**config.mk**
```make
export PLATFORM = ihp-sg13g2
export DESIGN_NAME = instr_fetch_unit
export DESIGN_NICKNAME = d
export VERILOG_FILES = /design/src/rtl/instr_fetch_unit.sv
export SDC_FILE = /design/constraint.sdc
export NUM_CORES = 1
export LEC_CHECK = 0
export BUFFER_PORTS_ARGS = -buffer_cell sg13g2_buf_2
export CORE_ASPECT_RATIO = 0.75
export CORE_MARGIN = 25
export CORE_UTILIZATION = 45
export CTS_CLUSTER_DIAMETER = 100
export DETAILED_ROUTE_END_ITERATION = 10
export PLACE_DENSITY_LB_ADDON = 0.25
export SLEW_MARGIN = 20
export SYNTH_ARGS = -nofsm -noshare
export SYNTH_HDL_FRONTEND = slang
export SYNTH_SLANG_ARGS = --single-unit
```
**constraint.sdc**
```tcl
create_clock -name clk -period 3.1 [get_ports clk]
set_input_delay 0.62 -clock clk [delete_from_list [all_inputs] [get_ports clk]]
set_output_delay 0.62 -clock clk [all_outputs]
set_load 0.02 [all_outputs]
```
**src/rtl/instr_fetch_unit.sv**
```systemverilog
// Instruction fetch front end: owns the PC, drives imem_addr and
// presents a registered instruction to the processor.
//
// Ports:
//   clk          system clock, all state on the rising edge
//   reset        synchronous, active-high reset
//   next         processor done strobe, retires the current instr
//   jump_en      with next, load PC from jump_addr instead of PC+1
//   jump_addr    jump target
//   imem_addr    instruction memory address (the PC register)
//   imem_data    combinational read data from instruction memory
//   instr        registered instruction for the processor
//   instr_valid  instr holds a live instruction awaiting next
//   halted       halt word fetched, fetch stopped until reset
//   retire_count (IFETCH_RETIRE_CNT_EN only) saturating count of
//                accepted next strobes
//
// Optional feature macro: IFETCH_RETIRE_CNT_EN
module instr_fetch_unit #(
  parameter int unsigned ADDR_W = 8,
  parameter int unsigned INSTR_W = 16,
  parameter logic [ADDR_W-1:0] RESET_ADDR = '0,
  parameter logic [INSTR_W-1:0] HALT_WORD = 16'hFFFF
) (
  input  logic               clk,
  input  logic               reset,
  input  logic               next,
  input  logic               jump_en,
  input  logic [ADDR_W-1:0]  jump_addr,
  output logic [ADDR_W-1:0]  imem_addr,
  input  logic [INSTR_W-1:0] imem_data,
  output logic [INSTR_W-1:0] instr,
  output logic               instr_valid,
`ifdef IFETCH_RETIRE_CNT_EN
  output logic [15:0]        retire_count,
`endif
  output logic               halted
);

  typedef enum logic [1:0] {
    FETCH  = 2'd0,
    EXEC   = 2'd1,
    HALTED = 2'd2
  } state_t;

  state_t state;
  state_t state_nxt;

  logic [ADDR_W-1:0]  pc;
  logic [ADDR_W-1:0]  pc_nxt;
  logic [INSTR_W-1:0] instr_nxt;
  logic               valid_nxt;
  logic               halted_nxt;
  logic               retire;

  assign imem_addr = pc;

  // State and datapath registers; reset wins over everything.
  always_ff @(posedge clk) begin
    if (reset) begin
      state       <= FETCH;
      pc          <= RESET_ADDR;
      instr       <= '0;
      instr_valid <= 1'b0;
      halted      <= 1'b0;
    end else begin
      state       <= state_nxt;
      pc          <= pc_nxt;
      instr       <= instr_nxt;
      instr_valid <= valid_nxt;
      halted      <= halted_nxt;
    end
  end

  always_comb begin
    state_nxt = state;
    unique case (state)
      FETCH: begin
        if (imem_data == HALT_WORD) state_nxt = HALTED;
        else                        state_nxt = EXEC;
      end
      EXEC: begin
        if (next) state_nxt = FETCH;
      end
      HALTED:  state_nxt = HALTED;
      default: state_nxt = FETCH;
    endcase
  end

  // Next values of the registered outputs; HALTED holds everything.
  always_comb begin
    pc_nxt     = pc;
    instr_nxt  = instr;
    valid_nxt  = instr_valid;
    halted_nxt = halted;
    retire     = 1'b0;
    unique case (state)
      FETCH: begin
        if (imem_data == HALT_WORD) begin
          halted_nxt = 1'b1;
          valid_nxt  = 1'b0;
        end else begin
          instr_nxt = imem_data;
          valid_nxt = 1'b1;
        end
      end
      EXEC: begin
        if (next) begin
          retire    = 1'b1;
          valid_nxt = 1'b0;
          pc_nxt    = jump_en ? jump_addr
                              : pc + ADDR_W'(1);
        end
      end
      HALTED: begin
        halted_nxt = 1'b1;
      end
      default: begin
        valid_nxt = 1'b0;
      end
    endcase
  end

`ifdef IFETCH_RETIRE_CNT_EN
  logic [15:0] retire_q;

  always_ff @(posedge clk) begin
    if (reset)
      retire_q <= '0;
    else if (retire && retire_q != 16'hFFFF)
      retire_q <= retire_q + 16'd1;
  end

  assign retire_count = retire_q;
`endif

endmodule

```
==> results of run 1 <==
kinds of logic after synthesis:
logic type,after synthesis
AOI/OAI and AO/OA,28
buffers and inverters,13
DFF,28
muxes,17
other,1
and+or+nand+nor,76
routing by layer:
| metal | global-route usage | vias to the layer above |
|---|---|---|
| Metal5 | 0 | - |
| Metal1 | - | 724 |
| Metal2 | 0.110 | 525 |
| Metal4 | 0 | 0 |
| Metal3 | 0.0789 | 8 |
where the power goes:
part | switching (mW) | internal, mW
Clock | 0.0718 | 0.0597
Sequential | 0.00861 | 0.511
Combinational | 0.0477 | 0.0515
cell usage in the layout (no fill, tap or decap), types with 5 or more instances in the layout:
cell type	n
mux2_2	6
buf_2	53
mux2_1	11
nor2_1	9
a21oi_1	13
o21ai_1	9
buf_4	5
dfrbpq_1	28
tiehi	28
nor3_1	5
nor2b_1	37
buf_1	11
cells in the mapped netlist (all sizes together), types with 4 or more instances:
master and n:
nor2 9, a21oi 13, nor2b 37, dfrbpq 28
nand2b 4, and2 4, nand3 4, buf 10
mux2 17, nand4 4, nor3 6, o21ai 9
final cells by class:
cell class | instances | area, um2
clock buffers | 5 | 72.6
fillers | 332 | 2270
repair buffers | 64 | 561
flip-flops and latches | 28 | 1370
multi-input cells | 121 | 1300
tie cells | 28 | 203
inverters | 3 | 16.3
stage by stage:
stage               utilization  worst slack (ns)  instances
finish                    0.609              1.62        249
global route              0.609              1.59        249
CTS                       0.609              1.63        249
detailed placement        0.596              1.43        244
global placement          0.596              1.46        244
floorplan                     -              1.65        190
how the worst max path moves through the flow:
stage / startpoint / endpoint / slack (ns) / cells after the start
6_report: imem_data[1] / instr[11]$_SDFFE_PP0P_ / 1.62 / 6
5_1_grt: imem_data[1] / instr[10]$_SDFFE_PP0P_ / 1.59 / 6
4_1_cts: imem_data[1] / instr[11]$_SDFFE_PP0P_ / 1.63 / 6
3_5_place_dp: imem_data[1] / instr[11]$_SDFFE_PP0P_ / 1.43 / 6
3_3_place_gp: imem_data[1] / instr[11]$_SDFFE_PP0P_ / 1.46 / 6
2_1_floorplan: imem_data[1] / instr[2]$_SDFFE_PP0P_ / 1.65 / 5
state kept, by name (all words and copies together), names as in the netlist:
signal       count
state            2
instr           16
halted           1
instr_valid      1
imem_addr        8
worst max-delay path, cell delays in order:
cell     delay [ns]
buf_2          0.06
nand4_1        0.16
nor4_2         0.26
nor3_2         0.07
buf_1          0.19
mux2_2         0.19
==> flow_summary.yaml, run 1 <==
run_status:
  status: "completed"
routing:
  drt.antenna.violating_nets: 0
  top_layer_used: "Metal4"
  drc: 0
  drtIter0Drc: 55
  num_vias: 1257
  avgViaCountPerCell: 5.05
  wl_metal2_um: 3010
  first_pass_iters: 4
  wl_um: 5530
  wl_metal3_um: 2490
  drt-wirelength-per-cell_um: 22.2
  metal4_length_um: 24
synth:
  yosysUniqueCellTypes: 26
  synth_area_um2: 2790
  ys_seq_elements: 28
  yosys.area_share.simple: 0.256
  syn-mean-instance-area_um2: 17.1
  synth.yosys.seq_area_share: 0.492
  synth_comb_area_leader: "simple AND/OR/NAND/NOR gates"
  synth_largest_area_cell: "dfrbpq_1"
  synth_top_area_frac: 0.492
  synth_compound_area_frac: 0.0976
  synth_warnings: 1
  synth-xor-area-share: 0
  synth_area_leaders: "dfrbpq_1, nor2b_1, mux2_1"
  synthFlopType: "dfrbpq_1"
  synth.area.mux_share: 0.115
  synthCells: 163
clocking:
  clock_latency_ns: 0.19
  htree_levels: 2
  cts_max_path_buffers: 2
  tritoncts.num_buffers: 5
  tritoncts: "done"
  clock-sinks: 28
  ctsHoldBuffers: 0
  ctsResizeCount: 0
  cts_setup_buffers: 0
  clock-root-buffer: "buf_4"
  clk_pin_slew_ns: 0.05
floorplanning:
  die_y_um: 118
  core_area_um2: 5800
  rows: 17
  fp.dieArea_um2: 16700
  die_x_um: 141
  start_util: 0.481
  io_pins: 54
  tap_cells: 0
pwr:
  ir_worst_vdd_uv: 2750
  leakage_nw: 156
  power_density_nw_per_um2: 213
  fin_total_pwr_uw: 750
layout:
  diodes: 0
  stdcell_area_um2: 3530
  area_growth_pct: 26.5
  finalNetCount: 279
  drive_gt1_frac: 0.269
global_route:
  grt_pass1_wl_um: 8550
  antenna_found_initial: 0
  grt_util_all_layers: 0.0464
  grt_max_degree: 9
  grt_overflow: 0
  grt_pass1_vias: 1359
sta:
  worst_pin_slew_ns: 0.232
  holdWs_ns: 0.319
  drv_fanout: 0
  rsz0062_at_grt: "no"
  clock-skew-final_ns: 0.00353
  setup_viol: 0
  clock.fmax_mhz: 678
  hold_violations: 0
  fin_crit_ns: 1.48
  fin_setup_tns_ns: 0
  maxSlewHeadroom: 0.908
  drv_slew: 0
  finalCritPeriodShare: 0.476
place:
  gp_congestion: 0.521
  dpl_cell_area_um2: 3460
  post-dp-hpwl_um: 4660
  port_buffers: 53
hold_path:
  hold_depth: 2
  hp-class: "register to register"
  hold_path_end: "instr_valid$_SDFFE_PP0P_"
  min-delay-start: "instr_valid$_SDFFE_PP0P_"
flow_run:
  cap_violations: 0
critical_path:
  critPathKind: "primary input to register"
  r2r_start: "state[0]$_SDFFE_PP0P_"
  reg2reg_slack_ns: 2.08
  critical_path_arrival_ns: 1.55
  crit_path_start_kind: "primary input"
  r2r-end: "imem_addr[3]$_SDFFE_PP0P_"
  worstPathMaxFanout: 8
  worstSetupEndpointType: "register"
  cp.required_ns: 3.18
  ff2ff_path_depth: 5
Power figures use the tool's default switching activity.
==> inputs of run 2 (changes only) <==
--- a/config.mk
+++ b/config.mk
@@ -5,6 +5,7 @@
 export SDC_FILE = /design/constraint.sdc
 export NUM_CORES = 1
 export LEC_CHECK = 0
+export ABC_AREA = 1
 export BUFFER_PORTS_ARGS = -buffer_cell sg13g2_buf_2
 export CORE_ASPECT_RATIO = 0.75
 export CORE_MARGIN = 25
==> constraint.sdc (replaced) <==
create_clock -name clk -period 1.3 [get_ports clk]
set_input_delay 0.26 -clock clk [delete_from_list [all_inputs] [get_ports clk]]
set_output_delay 0.26 -clock clk [all_outputs]
set_load 0.02 [all_outputs]
==> flow_summary.yaml, run 2 <==
sta:
  rsz0062_at_grt: "no"
  fin_setup_tns_ns: 0
  fin_crit_ns: 1.01
  clock.fmax_mhz: 987
  drv_fanout: 0
  maxSlewHeadroom: 0.906
  worst_pin_slew_ns: 0.237
  finalCritPeriodShare: 0.780
  setup_viol: 0
  drv_slew: 0
  hold_violations: 0
  clock-skew-final_ns: 0.00615
clocking:
  ctsResizeCount: 0
  clock-sinks: 28
  clock_latency_ns: 0.19
  ctsHoldBuffers: 0
  tritoncts.num_buffers: 5
  htree_levels: 2
  clock-root-buffer: "buf_4"
  cts_setup_buffers: 0
  tritoncts: "done"
  cts_max_path_buffers: 2
  clk_pin_slew_ns: 0.05
floorplanning:
  io_pins: 54
  tap_cells: 0
  start_util: 0.471
  core_area_um2: 5640
  die_y_um: 117
  rows: 17
  fp.dieArea_um2: 16200
  die_x_um: 139
place:
  gp_congestion: 0.545
  port_buffers: 53
  post-dp-hpwl_um: 4490
  dp.cells: 251
synth:
  synthFlopType: "dfrbpq_1"
  synth.yosys.seq_area_share: 0.516
  synth_warnings: 1
  synth_largest_area_cell: "dfrbpq_1"
  synth_area_leaders: "dfrbpq_1, o21ai_1, a21oi_2"
  yosysUniqueCellTypes: 21
  synth_top_area_frac: 0.516
  ys_seq_elements: 28
  ys_top_cells_by_count: "dfrbpq_1, inv_1, o21ai_1, nand2_1"
  synth_area_um2: 2660
  synthCells: 167
  syn-mean-instance-area_um2: 15.9
global_route:
  antenna_found_initial: 0
  grt_overflow: 0
  grt_pass1_wl_um: 8270
  grt_max_degree: 9
  grt_util_all_layers: 0.0448
  grt_pass1_vias: 1347
layout:
  layout_commonest_cell: "buf_2"
  diodes: 0
  layout_common_cells: "buf_2, inv_1, dfrbpq_1, tiehi, o21ai_1"
  drive_gt1_frac: 0.348
  finish.utilization: 0.604
  area_growth_pct: 28.2
  finalNetCount: 286
  fillers: 352
  top_register: "instr"
  stdcell_count: 256
  largest_register_ffs: 16
routing:
  drtIter0Drc: 62
  wl_um: 5330
  drt-wirelength-per-cell_um: 20.8
  drt.antenna.violating_nets: 0
  drc: 0
  first_pass_iters: 4
  avgViaCountPerCell: 4.86
  num_vias: 1245
critical_path:
  r2r_start: "imem_addr[1]$_SDFFE_PP0P_"
  cp-startpoint: "imem_addr[1]$_SDFFE_PP0P_"
  worstSetupEndpointType: "register"
  critical_path_arrival_ns: 1.08
  ff2ff_path_depth: 7
  cp_slowest_cell: "dfrbpq_1"
  reg2reg_slack_ns: 0.29
  critPathKind: "register to register"
  worstPathMaxFanout: 3
  crit_path_start_kind: "register"
  path_cells: "nand2_1 > nor3_2 > inv_1 > nor3_1 > nand2b_1 > a21oi_1 > nor2_1"
  r2r-end: "imem_addr[6]$_SDFFE_PP0P_"
  cpPeakStageDelay_ns: 0.20
  cp.required_ns: 1.37
flow_run:
  cap_violations: 0
hold_path:
  hold_depth: 3
  hp-class: "primary input to register"
  hold_path_end: "instr[9]$_SDFFE_PP0P_"
  min-delay-start: "imem_data[9]"
pwr:
  ir_worst_vdd_uv: 6890
  power_density_nw_per_um2: 524
  leakage_nw: 148
  fin_total_pwr_mw: 1.79
run_status:
  status: "completed"
==> run 2: changes by cell type after synthesis, moves of 3 or more <==
cell	before	now
buf_2	0	3
mux2_2	6	0
nor2b_1	37	0
inv_1	3	28
nand4_1	4	1
nand2_1	3	16
a22oi_1	3	0
o21ai_1	9	23
nand2_2	0	9
a21oi_2	0	13
nor3_1	5	2
mux2_1	11	0
buf_1	9	1
and2_1	4	0
==> run 2: metal layers <==
metal	up-vias	track usage	wire (um)
Metal2	519	0.110	2920
Metal3	10	0.0736	2390
Metal1	716	-	-
Metal5	-	0	0
Metal4	0	0	23
==> run 2: worst max-delay path, delay by kind of cell, from the launching register on <==
family                 cells  cell delay (ns)
buffers and inverters      1             0.09
and+or+nand+nor            5             0.54
AOI/OAI and AO/OA          1             0.06
DFF                        1             0.20
==> run 2: area by class of cell <==
class,instances,area [um2],area share
Clock buffer,5,72.6,0.0213
Inverter,30,167,0.0490
Multi-Input combinational cell,101,1010,0.296
Sequential cell,28,1370,0.403
Tie cell,28,203,0.0596
Timing Repair Buffer,64,586,0.172
==> run 2: metrics by stage <==
stage	instance area, um2	hold WS [ns]	setup WS (ns)
6_report	3410	0.235	0.286
2_1_floorplan	2850	0.336	0.306
5_1_grt	3410	0.233	0.196
4_1_cts	3410	0.233	0.302
3_5_place_dp	3330	0.304	0.143
3_3_place_gp	3330	0.301	0.155
==> run 2: cells by family after synthesis <==
logic type	after synthesis	share of synthesized area
AO/OA/AOI/OAI	55	0.225
other	1	0.00273
flip-flops	28	0.516
AND/OR/NAND/NOR	46	0.154
buffers and inverters	37	0.102
==> run 2: worst max path at each step <==
stage,to,depth (start not counted)
5_1_grt,imem_addr[6]$_SDFFE_PP0P_,7
3_5_place_dp,instr[8]$_SDFFE_PP0P_,9
2_1_floorplan,instr[7]$_SDFFE_PP0P_,8
3_3_place_gp,instr[9]$_SDFFE_PP0P_,9
6_report,imem_addr[6]$_SDFFE_PP0P_,7
4_1_cts,imem_addr[4]$_SDFFE_PP0P_,6
==> run 2: power breakdown <==
part           switching [mW]  internal, mW
combinational           0.138        0.0904
clock                   0.171         0.142
sequential             0.0201          1.22
total                   0.329          1.46
==> inputs of run 3 (changes only) <==
==> constraint.sdc (replaced) <==
create_clock -name clk -period 0.9 [get_ports clk]
set_input_delay 0.18 -clock clk [delete_from_list [all_inputs] [get_ports clk]]
set_output_delay 0.18 -clock clk [all_outputs]
set_load 0.02 [all_outputs]
==> flow_summary.yaml, run 3 (same netlist as run 2, synthesis figures left out) <==
sta:
  setup_viol: 4
  fin_crit_ns: 0.976
  worst_pin_slew_ns: 0.185
  drv_slew: 0
  clock.fmax_mhz: 1020
  worst_slack_ns: -0.0756
  finalCritPeriodShare: 1.08
  rsz0062_at_grt: "yes"
  clock-skew-final_ns: 0.00527
  maxSlewHeadroom: 0.926
  drv_fanout: 0
  hold_violations: 0
global_route:
  grt_overflow: 0
  grt_pass1_vias: 1519
  grt_max_degree: 9
  antenna_found_initial: 0
  grt_pass1_wl_um: 9040
  grt_util_all_layers: 0.0489
routing:
  drt.antenna.violating_nets: 0
  avgViaCountPerCell: 4.64
  drt-wirelength-per-cell_um: 19.4
  drtIter0Drc: 72
  first_pass_iters: 4
  num_vias: 1365
  drc: 0
  wl_um: 5690
layout:
  layout_common_cells: "buf_2, buf_1, tiehi, inv_1, dfrbpq_1"
  stdcell_area_um2: 3790
  top_register: "instr"
  largest_register_ffs: 16
  area_growth_pct: 42.5
  drive_gt1_frac: 0.378
  diodes: 0
  layout_commonest_cell: "buf_2"
  finalNetCount: 324
  stdcell_count: 294
critical_path:
  worstSetupEndpointType: "register"
  r2r_start: "imem_addr[0]$_SDFFE_PP0P_"
  worstPathMaxFanout: 3
  crit_path_start_kind: "register"
  critPathKind: "register to register"
  cp-startpoint: "imem_addr[0]$_SDFFE_PP0P_"
  cp.required_ns: 0.97
  critical_path_arrival_ns: 1.04
  reg2reg_slack_ns: -0.08
hold_path:
  hp-class: "primary input to register"
  min-delay-start: "imem_data[1]"
run_status:
  violations: "negative setup slack"
  status: "finished, violations left"
place:
  dp.cells: 279
  dpl_cell_area_um2: 3560
  post-dp-hpwl_um: 4680
  gp_congestion: 0.532
  port_buffers: 53
floorplanning:
  io_pins: 54
  die_x_um: 139
  die_y_um: 117
  start_util: 0.471
  rows: 17
  core_area_um2: 5640
  fp.dieArea_um2: 16200
  tap_cells: 0
flow_run:
  cap_violations: 0
pwr:
  power_density_nw_per_um2: 696
  ir_worst_vdd_uv: 11900
  leakage_nw: 137
clocking:
  tritoncts.num_buffers: 5
  htree_levels: 2
  tritoncts: "done"
  cts_max_path_buffers: 2
  clk_pin_slew_ns: 0.05
  clock-sinks: 28
  clock_latency_ns: 0.19
  clock-root-buffer: "buf_4"
==> run 3: repair_timing <==
action	4_1_cts	5_1_grt
cloned	0	0
endpoints found under the setup margin	3	23
hold buffers	0	0
resized for setup	1	18
endpoints found under the hold margin	0	0
pin swaps	0	7
setup buffers	3	11
==> run 3: final cells by class <==
type / instances / area (um2)
Inverter: 30 / 172
Multi-Input combinational cell: 101 / 1030
Sequential cell: 28 / 1380
Clock buffer: 5 / 72.6
Tie cell: 28 / 203
Timing Repair Buffer: 102 / 931
Fill cell: 299 / 1860
==> run 3: critical path: stages, from the launching register on <==
cell,delay [ns]
dfrbpq_2,0.20
nand2_2,0.07
nor3_2,0.16
inv_2,0.06
buf_2,0.08
o21ai_1,0.09
nand2_1,0.09
nand2_1,0.06
a21oi_2,0.05
==> run 3: power by group <==
part           total, mW  internal [mW]  switching [mW]
clock              0.448          0.206           0.242
sequential          1.80           1.77          0.0293
combinational      0.389          0.174           0.215
==> run 3: path summary, 6_finish.rpt <==
check,endpoint,cells past startpoint
hold reg to reg,halted$_SDFFE_PP0P_,1
hold / removal,instr[1]$_SDFFE_PP0P_,3
setup / recovery,imem_addr[4]$_SDFFE_PP0P_,8
setup reg to reg,imem_addr[4]$_SDFFE_PP0P_,8
==> run 3: per-stage QoR <==
| stage | setup TNS [ns] | power [mW] | setup slack (ns) | util | hold WS (ns) |
|---|---|---|---|---|---|
| after floorplan | -0.138 | 2.02 | -0.0137 | - | 0.279 |
| after global placement | -1.54 | 2.18 | -0.119 | 0.631 | 0.300 |
| after detailed placement | -1.94 | 2.18 | -0.151 | 0.631 | 0.302 |
| after CTS | -0.0461 | 2.63 | -0.0178 | 0.648 | 0.159 |
| after global routing | -0.700 | 2.76 | -0.140 | 0.671 | 0.151 |
| final | -0.190 | 2.64 | -0.0756 | 0.671 | 0.165 |
==> run 3: layer usage <==
| layer | GRT usage | wire [um] |
|---|---|---|
| Metal2 | 0.117 | 3210 |
| Metal3 | 0.0820 | 2440 |
| Metal4 | 0 | 38 |
| Metal5 | 0 | 0 |
